File: config.mk
export PLATFORM = asap7
export DESIGN_NAME = am_bip_inserter
export DESIGN_NICKNAME = d
export VERILOG_FILES = /design/src/rtl/am_pkg.sv /design/src/rtl/am_bip8_acc.sv /design/src/rtl/am_bip_inserter.sv
export SDC_FILE = /design/constraint.sdc
export NUM_CORES = 1
export LEC_CHECK = 0
export BUFFER_PORTS_ARGS = -buffer_cell BUFx2_ASAP7_75t_R
export CORE_UTILIZATION = 51
export CORNER = TC
export DETAILED_ROUTE_END_ITERATION = 10
export GPL_ROUTABILITY_DRIVEN = 1
export PLACE_DENSITY_LB_ADDON = 0.1
export SETUP_SLACK_MARGIN = 10.0
export SYNTH_ARGS = -nofsm -noshare
export SYNTH_HDL_FRONTEND = slang
export SYNTH_HIERARCHICAL = 1
export SYNTH_MINIMUM_KEEP_SIZE = 0
export SYNTH_SLANG_ARGS = --single-unit
export TNS_END_PERCENT = 50
File: constraint.sdc
# times in ps, capacitances in fF
create_clock -name i_clock -period 326 [get_ports i_clock]
set_input_delay 81.5 -clock i_clock [delete_from_list [all_inputs] [get_ports i_clock]]
set_output_delay 81.5 -clock i_clock [all_outputs]
set_load 1 [all_outputs]
File: src/rtl/am_pkg.sv
// Shared constants for the PCS-lane alignment-marker inserter: AM field layout,
// lane marker table, FSM state type and the AM block builder.
package am_pkg;

    localparam int AM_NB_BLOCK = 66;
    localparam int AM_NB_BIP   = 8;

    // Written as {d1,d0}: d0=1, d1=0 marks a control block
    localparam logic [1:0] AM_SYNC = 2'b01;

    localparam int AM_M0_LSB   = 2;
    localparam int AM_M1_LSB   = 10;
    localparam int AM_M2_LSB   = 18;
    localparam int AM_BIP3_LSB = 26;
    localparam int AM_M4_LSB   = 34;
    localparam int AM_M5_LSB   = 42;
    localparam int AM_M6_LSB   = 50;
    localparam int AM_BIP7_LSB = 58;

    localparam int AM_NUM_LANES = 20;

    // {M0,M1,M2} per PCS lane, M0 in the MSB
    localparam logic [23:0] AM_LANE_MARKERS [AM_NUM_LANES] = '{
        24'hC16821, 24'h9D718E, 24'h594BE8, 24'h4D957B, 24'hF50709,
        24'hDD14C2, 24'h9A4A26, 24'h7B4566, 24'hA02476, 24'h68C9FB,
        24'hFD6C99, 24'hB99155, 24'h5CB9B2, 24'h1AF8BD, 24'h83C7CA,
        24'h3536CD, 24'hC4314C, 24'hADD6B7, 24'h5F662A, 24'hC0F0E5
    };

    typedef enum logic {
        FILL   = 1'b0,
        INSERT = 1'b1
    } am_state_e;

    function automatic logic [AM_NB_BLOCK-1:0] am_build(
        input logic [23:0]          marker,
        input logic [AM_NB_BIP-1:0] bip3,
        input logic [AM_NB_BIP-1:0] bip7
    );
        logic [AM_NB_BLOCK-1:0] blk;
        blk                       = '0;
        blk[1:0]                  = AM_SYNC;
        blk[AM_M0_LSB   +: 8]     = marker[23:16];
        blk[AM_M1_LSB   +: 8]     = marker[15:8];
        blk[AM_M2_LSB   +: 8]     = marker[7:0];
        blk[AM_BIP3_LSB +: 8]     = bip3;
        blk[AM_M4_LSB   +: 8]     = ~marker[23:16];
        blk[AM_M5_LSB   +: 8]     = ~marker[15:8];
        blk[AM_M6_LSB   +: 8]     = ~marker[7:0];
        blk[AM_BIP7_LSB +: 8]     = bip7;
        return blk;
    endfunction

endpackage

File: src/rtl/am_bip8_acc.sv
// BIP-8 fold of one 66-bit block and the running parity accumulator
// (clear / load-with-fold / xor-with-fold), registered 8-bit output.
module am_bip8_acc
    import am_pkg::*;
#(
    parameter int NB_BLOCK = 66,
    parameter int NB_BIP   = 8
)(
    input  logic                i_clock,
    input  logic                i_reset,
    input  logic                i_clear,
    input  logic                i_load,
    input  logic                i_xor_en,
    input  logic [NB_BLOCK-1:0] i_data,
    output logic [NB_BIP-1:0]   o_acc
);

    logic [NB_BIP-1:0] fold;
    logic [NB_BIP-1:0] acc_q;
    logic [NB_BIP-1:0] acc_d;

    genvar gi, gk;
    generate
        for (gi = 0; gi < NB_BIP; gi++) begin : g_fold
            logic [7:0] taps;
            for (gk = 0; gk < 8; gk++) begin : g_tap
                assign taps[gk] = i_data[2 + gi + 8*gk];
            end
            // Sync header bits fold into bits 3 and 4
            if (gi == 3) begin : g_sync0
                assign fold[gi] = (^taps) ^ i_data[0];
            end else if (gi == 4) begin : g_sync1
                assign fold[gi] = (^taps) ^ i_data[1];
            end else begin : g_plain
                assign fold[gi] = ^taps;
            end
        end
    endgenerate

    always_comb begin
        acc_d = acc_q;
        if (i_clear) begin
            acc_d = '0;
        end else if (i_load) begin
            acc_d = fold;
        end else if (i_xor_en) begin
            acc_d = acc_q ^ fold;
        end
    end

    always_ff @(posedge i_clock or negedge i_reset) begin
        if (!i_reset) begin
            acc_q <= '0;
        end else begin
            acc_q <= acc_d;
        end
    end

    assign o_acc = acc_q;

endmodule

File: src/rtl/am_bip_inserter.sv
// Per-lane AM inserter: passes blocks through and emits one BIP-stamped AM every
// AM_PERIOD blocks. Define AM_BIP_ERR_INJECT_EN to add the one-shot BIP3 error injector.
module am_bip_inserter
    import am_pkg::*;
#(
    parameter int          NB_BLOCK    = 66,
    parameter int          NB_BIP      = 8,
    parameter int          AM_PERIOD   = 16384,
    parameter logic [23:0] LANE_MARKER = AM_LANE_MARKERS[0]
)(
    input  logic                i_clock,
    input  logic                i_reset,
    input  logic                i_enable,
    input  logic                i_valid,
    input  logic [NB_BLOCK-1:0] i_data,
    output logic                o_ready,
    output logic                o_valid,
    output logic [NB_BLOCK-1:0] o_data,
    output logic                o_am_flag,
    output logic [NB_BIP-1:0]   o_last_bip
`ifdef AM_BIP_ERR_INJECT_EN
    ,
    input  logic                i_bip_err_inject
`endif
);

    localparam int               CNT_W    = $clog2(AM_PERIOD);
    localparam logic [CNT_W-1:0] CNT_LAST = CNT_W'(AM_PERIOD - 1);

    am_state_e           state_q, state_d;
    logic [CNT_W-1:0]    cnt_q, cnt_d;
    logic                valid_q, valid_d;
    logic [NB_BLOCK-1:0] data_q, data_d;
    logic                am_flag_q, am_flag_d;
    logic [NB_BIP-1:0]   last_bip_q, last_bip_d;

    logic                ready;
    logic                accept;
    logic                insert_go;
    logic [NB_BIP-1:0]   acc;
    logic [NB_BIP-1:0]   bip3_tx;
    logic [NB_BLOCK-1:0] am_tx;
    logic [NB_BLOCK-1:0] acc_data;

    assign ready     = i_enable && (state_q == FILL);
    assign accept    = ready && i_valid;
    assign insert_go = i_enable && (state_q == INSERT);

`ifdef AM_BIP_ERR_INJECT_EN
    logic inj_armed_q, inj_armed_d;

    // A pulse landing on the AM that consumes the armed shot is dropped
    always_comb begin
        inj_armed_d = inj_armed_q;
        if (insert_go) begin
            inj_armed_d = 1'b0;
        end
        if (i_bip_err_inject && !inj_armed_q) begin
            inj_armed_d = 1'b1;
        end
    end

    always_ff @(posedge i_clock or negedge i_reset) begin
        if (!i_reset) begin
            inj_armed_q <= 1'b0;
        end else begin
            inj_armed_q <= inj_armed_d;
        end
    end

    assign bip3_tx = acc ^ {{(NB_BIP-1){1'b0}}, inj_armed_q};
`else
    assign bip3_tx = acc;
`endif

    // BIP7 always carries the complement of the true parity
    assign am_tx    = am_build(LANE_MARKER, bip3_tx, ~acc);
    assign acc_data = (state_q == INSERT) ? am_tx : i_data;

    am_bip8_acc #(
        .NB_BLOCK (NB_BLOCK),
        .NB_BIP   (NB_BIP)
    ) u_acc (
        .i_clock  (i_clock),
        .i_reset  (i_reset),
        .i_clear  (1'b0),
        .i_load   (insert_go),
        .i_xor_en (accept),
        .i_data   (acc_data),
        .o_acc    (acc)
    );

    always_comb begin
        state_d    = state_q;
        cnt_d      = cnt_q;
        valid_d    = 1'b0;
        data_d     = data_q;
        am_flag_d  = 1'b0;
        last_bip_d = last_bip_q;

        if (accept) begin
            valid_d = 1'b1;
            data_d  = i_data;
            if (cnt_q == CNT_LAST) begin
                state_d = INSERT;
                cnt_d   = '0;
            end else begin
                cnt_d = cnt_q + CNT_W'(1);
            end
        end

        // The AM itself occupies slot 0 of the period
        if (insert_go) begin
            valid_d    = 1'b1;
            data_d     = am_tx;
            am_flag_d  = 1'b1;
            last_bip_d = bip3_tx;
            state_d    = FILL;
            cnt_d      = CNT_W'(1);
        end
    end

    always_ff @(posedge i_clock or negedge i_reset) begin
        if (!i_reset) begin
            state_q    <= INSERT;
            cnt_q      <= '0;
            valid_q    <= 1'b0;
            data_q     <= '0;
            am_flag_q  <= 1'b0;
            last_bip_q <= '0;
        end else begin
            state_q    <= state_d;
            cnt_q      <= cnt_d;
            valid_q    <= valid_d;
            data_q     <= data_d;
            am_flag_q  <= am_flag_d;
            last_bip_q <= last_bip_d;
        end
    end

    assign o_ready    = ready;
    assign o_valid    = valid_q;
    assign o_data     = data_q;
    assign o_am_flag  = am_flag_q;
    assign o_last_bip = last_bip_q;

endmodule

==> results of run 1 <==
==> synth_stat cells (3+ instances only) <==
library cell  count
INVx1           131
DFFASRHQNx1      99
AO21x1           64
AND2x2           40
AND3x1           36
NAND2x1          35
BUFx2            33
OA211x2          31
XNOR2x1          31
OR2x2            28
XNOR2x2          24
NOR2x1           16
OR3x1             9
AO221x1           8
AO22x1            8
AO32x1            7
OA21x2            7
XOR2x1            6
AO21x2            3
AO32x2            3
AOI211x1          3
OAI21x1           3
==> area by class of cell <==
class | count | area share
clock buffers | 14 | 0.0166
clock inverters | 2 | 0.00150
inverters | 131 | 0.0541
multi-input cells | 375 | 0.382
flip-flops and latches | 99 | 0.350
well taps | 96 | 0.0261
tie cells | 105 | 0.0428
repair buffers | 172 | 0.126
==> routing by layer <==
metal / vias up / global-route usage / wire (um)
M1: 2387 / - / -
M2: 3591 / 0.262 / 750
M3: 534 / 0.213 / 982
M4: 91 / 0.0338 / 249
M5: 0 / 0.0371 / 82
M6: 0 / 0 / 0
M7: - / 0 / 0
==> worst max-delay path by stage <==
stage	end	slack, ps
detailed placement	cnt_q[3]	10
CTS	o_ready	4
finish	o_data[46]	11
global route	u_acc/o_acc[1]	8
floorplan	u_acc/o_acc[3]	7
global placement	cnt_q[2]	15
==> power breakdown <==
group	internal (mW)	total, mW	switching, mW
combinational	0.161	0.303	0.142
sequential	0.332	0.363	0.0313
clock	0.104	0.225	0.121
total	0.597	0.891	0.294
==> worst register-to-register path, stage by stage (launching register included) <==
cell and delay (ps):
DFFASRHQNx1 66, BUFx6f 26, INVx3 18, BUFx3 27, NAND2x2 12, BUFx6f 33, OA211x2 107, INVx1 11
==> cells in the final DEF (no fill, tap or decap), types with 24 or more instances in the layout <==
cell,synthesis,layout
AND2x2,40,40
AND3x1,36,36
AO21x1,64,64
BUFx2,33,146
DFFASRHQNx1,99,99
INVx1,131,128
NAND2x1,35,34
OA211x2,31,31
OR2x2,28,28
TIEHIx1,2,99
XNOR2x1,31,31
XNOR2x2,24,24
==> kinds of logic after synthesis <==
kind of cell,after synthesis,share of synthesized area
AND/OR/NAND/NOR,170,0.173
XOR/XNOR,63,0.122
flip-flops,99,0.431
buffers and inverters,168,0.0987
other,3,0.00151
AO/OA/AOI/OAI,142,0.174
==> per-stage QoR <==
| step | cells | setup slack [ps] | hold slack, ps |
|---|---|---|---|
| 6_report | 994 | 10.6 | 10.5 |
| 2_1_floorplan | 747 | 7.42 | 54.8 |
| 4_1_cts | 992 | 3.85 | 9.09 |
| 5_1_grt | 994 | 8.45 | 6.88 |
| 3_3_place_gp | 972 | 15.1 | 63.0 |
| 3_5_place_dp | 972 | 10.1 | 62.9 |
==> flip-flops by register name, summed over array words and instances, names as in the netlist <==
signal       flops
o_valid          1
u_acc/o_acc      8
o_data          66
o_am_flag        1
state_q          1
cnt_q           14
o_last_bip       8
==> what timing repair did <==
item / CTS / global route
cloned: 2 / 1
resized for setup: 3 / 0
setup buffers: 2 / 1
endpoints found under the setup margin: 12 / 45
pin swaps: 0 / 1
==> reports/qor.csv, run 1 <==
stage;metric;value;unit
critical_path;path_buf_inv;5;
route;firstDrtPassIters;4;
run_status;outcome;finished, final reports clean;
critical_path;path_class;reg2reg;
global_route;grt_pass1_wl;3.17;mm
synth;yosysUniqueCellTypes;34;
finish;finalNetCount;963;
synth;synth_top_cells_by_area;DFFASRHQNx1 (43%), INVx1 (6.6%), AO21x1 (6.4%), XNOR2x1 (6.2%), XNOR2x2 (4.4%);
finish;multi_input_area;41.0;um2
route;drc;0;
finish;antenna_cells;0;
timing;grt_setup_unrepaired;no;
clocking;cts_hold_buf;0;
synth;synthFlopType;DFFASRHQNx1;
critical_path;path_cells;BUFx6f -> INVx3 -> BUFx3 -> NAND2x2 -> BUFx6f -> OA211x2 -> INVx1;
finish;seq_area;37.5;um2
floorplan;start_util;0.517;
clocking;cts_buffers;9;
floorplan;fp.coreArea;169;um2
critical_path;r2r_end;o_data[46];
synth;yosysWarnings;33;
power;power_leakage;74.3;nW
synth;syn_avg_cell_area;0.135;um2
finish;drive_above_1_share;0.370;
clocking;cts.path.max_buffers;2;
placed_design;hpwl;1.53;mm
synth;synth_cells;645;
finish;fin_util;0.636;
worst_hold_path;hold_class;in2async;
route;via_count;6603;
timing;slew_headroom;0.579;
clocking;cts_tree;done;
critical_path;r2r-start;state_q;
critical_path;cp-end-kind;flip-flop;
floorplan;placementRows;48;
placed_design;gp_congestion;0.588;
route;drt_iter0_drc;228;
route;routed_via_density;6.64;
global_route;grt_max_degree;78;
timing;slew_viol_final;0;
synth;synth_seq_area_share;0.431;
floorplan;die_y;15.1;um
finish;fin_area;107;um2
floorplan;fp.dieW;15.1;um
critical_path;r2r_slack;11;ps
critical_path;path_depth;7;
critical_path;critPathMaxStageDelay;74;ps
route;drtAntennaViolNets;0;
synth;synth_top_area_cell;DFFASRHQNx1;
timing;fin_skew;4.43;ps
clocking;cts.sink_count;99;
finish;fillCellCount;961;
global_route;grt_usage;0.111;
placed_design;dpl-instance-area;105;um2
floorplan;io_pins;147;
power;ir_worst_vdd;3.17;mV
critical_path;crit_start;state_q;
clocking;clkTransAtPathRegs;29;ps
timing;fmax;3.17;GHz
power;finalPower;0.891;mW
critical_path;critPathTopFamily;buffers and inverters;
floorplan;die_area;227;um2
finish;area_growth;23.0;%
clocking;clk_latency;67;ps
clocking;cts_root_buffer;BUFx4;
timing;hold_viol;0;
global_route;grt_pass1_vias;6239;
timing;setup_viol;0;
route;wirelength;2.06;mm
clocking;htreeDepth;3;
synth;async_reset_ff_frac;1.00;
timing;period_needed;315;ps
power;power.density;8310;nW/um2
route;wl_per_cell;2.08;um
run;drv_cap;0;
synth;netlist.area_leader.share;0.431;
placed_design;port_buffers;146;
critical_path;crit_path_max_fanout;77;
timing;tightest_slew;135;ps
synth;ys_ff_latch;99;
critical_path;startpoint_type;flip-flop;
global_route;grt_overflow;0;
critical_path;cp_slowest_cell;OA211x2;
critical_path;path_common_cell;BUFx6f;
timing;fin_crit_sh;0.967;
synth;synthesis.area;87.2;um2
timing;setup_tns;0;ps
critical_path;arrival;365;ps
critical_path;critPathRequiredTime;376;ps
critical_path;reg2reg_depth;7;
Note: power is estimated with default switching activity, not from simulation.
==> run 2, diff against run 1 <==
CORE_ASPECT_RATIO = 0.75   (was not set)
==> run 2 against run 1 <==
- sequential power about the same
- routed wire length is 0.53% lower
- setup slack worse by 4.4 ps
- maximum frequency fell by 1.4%
- first-iteration DRC count fell by 18%
- clock skew is 0.43 ps higher
- critical path depth shrank 1
- largest cell class unchanged
==> reports/qor.csv, run 2 (synthesized netlist as in run 1, its figures left out) <==
stage;metric;value;unit;change
run_status;outcome;finished, final reports clean;;unchanged
power;p_sw_frac;0.340;;was 0.330
critical_path;startpoint_type;flip-flop;;unchanged
route;drtAntennaViolNets;0;;unchanged
power;seq_power_share;0.417;;was 0.408
route;wirelength;2.05;mm;was 2.06 mm
route;routed_via_density;6.71;;was 6.64
timing;fin_crit_sh;0.981;;was 0.967
placed_design;dpl-instance-area;104;um2;was 105 um2
critical_path;arrival;371;ps;was 365 ps
finish;finalNetCount;963;;unchanged
finish;largest_reg_flops;66;;unchanged
timing;slew_viol_final;0;;unchanged
placed_design;dp_slack;6.42;ps;was 10.1 ps
clocking;cts.path.max_buffers;2;;unchanged
placed_design;port_buffers;146;;unchanged
critical_path;crit_path_end;o_data[52];;was o_data[46]
power;power_frac_comb;0.351;;was 0.340
floorplan;die_y;13.3;um;was 15.1 um
power;ir_worst_vdd;2.97;mV;was 3.17 mV
power;power.density;8130;nW/um2;was 8310 nW/um2
floorplan;placementRows;41;;was 48
clocking;htreeDepth;3;;unchanged
floorplan;fp.coreArea;167;um2;was 169 um2
global_route;grt_usage;0.110;;was 0.111
critical_path;r2r_slack;6;ps;was 11 ps
finish;antenna_cells;0;;unchanged
critical_path;crit_path_max_fanout;77;;unchanged
global_route;grt_pass1_vias;6245;;was 6239
timing;fin_skew;4.86;ps;was 4.43 ps
power;power_leakage;75.2;nW;was 74.3 nW
floorplan;fp.dieW;17.1;um;was 15.1 um
clocking;clk_latency;66;ps;was 67 ps
finish;final_common_cell;BUFx2;;unchanged
timing;slew_headroom;0.522;;was 0.579
timing;setup_tns;0;ps;unchanged
timing;tightest_slew;153;ps;was 135 ps
power;internal_power;0.573;mW;was 0.597 mW
timing;final.setup.worst_slack;6.19;ps;was 10.6 ps
timing;setup_viol;0;;unchanged
worst_hold_path;hold_class;in2async;;unchanged
finish;drive_above_1_share;0.370;;about the same
route;drt_iter0_drc;188;;was 228
placed_design;hpwl;1.52;mm;was 1.53 mm
finish;area_growth;22.7;%;was 23.0%
run;drv_cap;0;;unchanged
timing;hold_viol;0;;unchanged
global_route;grt_pass1_wl;3.19;mm;was 3.17 mm
floorplan;io_pins;147;;unchanged
critical_path;crit_start;state_q;;unchanged
clocking;cts_tree;done;;unchanged
global_route;grt_overflow;0;;unchanged
finish;fin_util;0.641;;was 0.636
critical_path;r2r_end;o_data[52];;was o_data[46]
route;drc;0;;unchanged
route;firstDrtPassIters;4;;unchanged
route;wl_per_cell;2.10;um;was 2.08 um
clocking;cts_buffers;9;;unchanged
critical_path;cp-end-kind;flip-flop;;unchanged
finish;layout_common_cells;BUFx2 (145), INVx1 (128), DFFASRHQNx1 (99), TIEHIx1 (99), AO21x1 (64);;was BUFx2 (146), INVx1 (128), DFFASRHQNx1 (99), TIEHIx1 (99), AO21x1 (64)
clocking;cts.sink_count;99;;unchanged
critical_path;r2r-start;state_q;;unchanged
route;via_count;6569;;was 6603
power;power.share.clock;0.232;;was 0.252
timing;grt_setup_unrepaired;yes;;was no
critical_path;critPathRequiredTime;377;ps;was 376 ps
power;net-switching-power;0.296;mW;was 0.294 mW
critical_path;reg2reg_depth;6;;was 7
floorplan;start_util;0.523;;was 0.517
timing;fmax;3.13;GHz;was 3.17 GHz
timing;period_needed;320;ps;was 315 ps
critical_path;path_class;reg2reg;;unchanged
clocking;clkTransAtPathRegs;29;ps;about the same
floorplan;die_area;228;um2;was 227 um2
finish;fin_area;107;um2;about the same
placed_design;gp_congestion;0.576;;was 0.588
clocking;cts_root_buffer;BUFx4;;unchanged
global_route;grt_max_degree;78;;unchanged
[run 2: worst max-delay path: stages (launching register included)]
cell and delay, ps:
DFFASRHQNx1 74, INVx2 21, BUFx4f 29, NAND2x2 14, BUFx10 33, OA211x2 77
INVx1 10
[run 2: worst min-delay path by stage]
stage	to	slack, ps	startpoint	depth (start not counted)
CTS	o_data[35]	27	i_reset	1
global route	o_data[35]	24	i_reset	1
detailed placement	u_acc/o_acc[4]	63	u_acc/o_acc[4]	1
floorplan	state_q	55	i_reset	0
global placement	u_acc/o_acc[3]	63	u_acc/o_acc[3]	1
finish	o_data[35]	25	i_reset	1
[run 2: timing repair]
action / 4_1_cts / 5_1_grt
pin swaps: 2 / 7
endpoints found under the setup margin: 10 / 58
setup buffers: 4 / 3
gates resized for setup: 6 / 10
hold endpoints to repair: 0 / 0
gates cloned: 2 / 1
hold buffers: 0 / 0
[run 2: final cells by class]
class                           instances  area, um2
Tap cell                               82       2.39
Timing Repair Buffer                  172       13.9
Sequential cell                        99       37.5
Multi-Input combinational cell        375       41.1
Inverter                              131       5.80
Fill cell                             940       59.8
Clock inverter                          3      0.262
Clock buffer                           12       1.37
Tie cell                              105       4.59
[run 2: per-layer routing]
metal	global-route usage	wire, um	vias up
M1	-	-	2374
M2	0.263	713	3595
M3	0.211	985	503
M4	0.0394	274	97
M5	0.0300	79	0
M6	0	0	0
M7	0	0	-
[run 2: power by group through the flow]
stage | logic, mW | clock network [mW] | registers, mW
after floorplan | 0.216 | 0 | 0.368
after global placement | 0.300 | 0 | 0.370
after detailed placement | 0.303 | 0 | 0.371
after CTS | 0.305 | 0.203 | 0.363
after global routing | 0.320 | 0.213 | 0.365
final | 0.305 | 0.202 | 0.362
[run 2: metrics by stage]
step	hold slack [ps]	cells	total power [mW]
2_1_floorplan	54.8	747	0.584
3_3_place_gp	62.9	955	0.670
3_5_place_dp	63.2	955	0.674
4_1_cts	26.7	976	0.871
5_1_grt	23.8	979	0.898
6_report	25.0	979	0.869
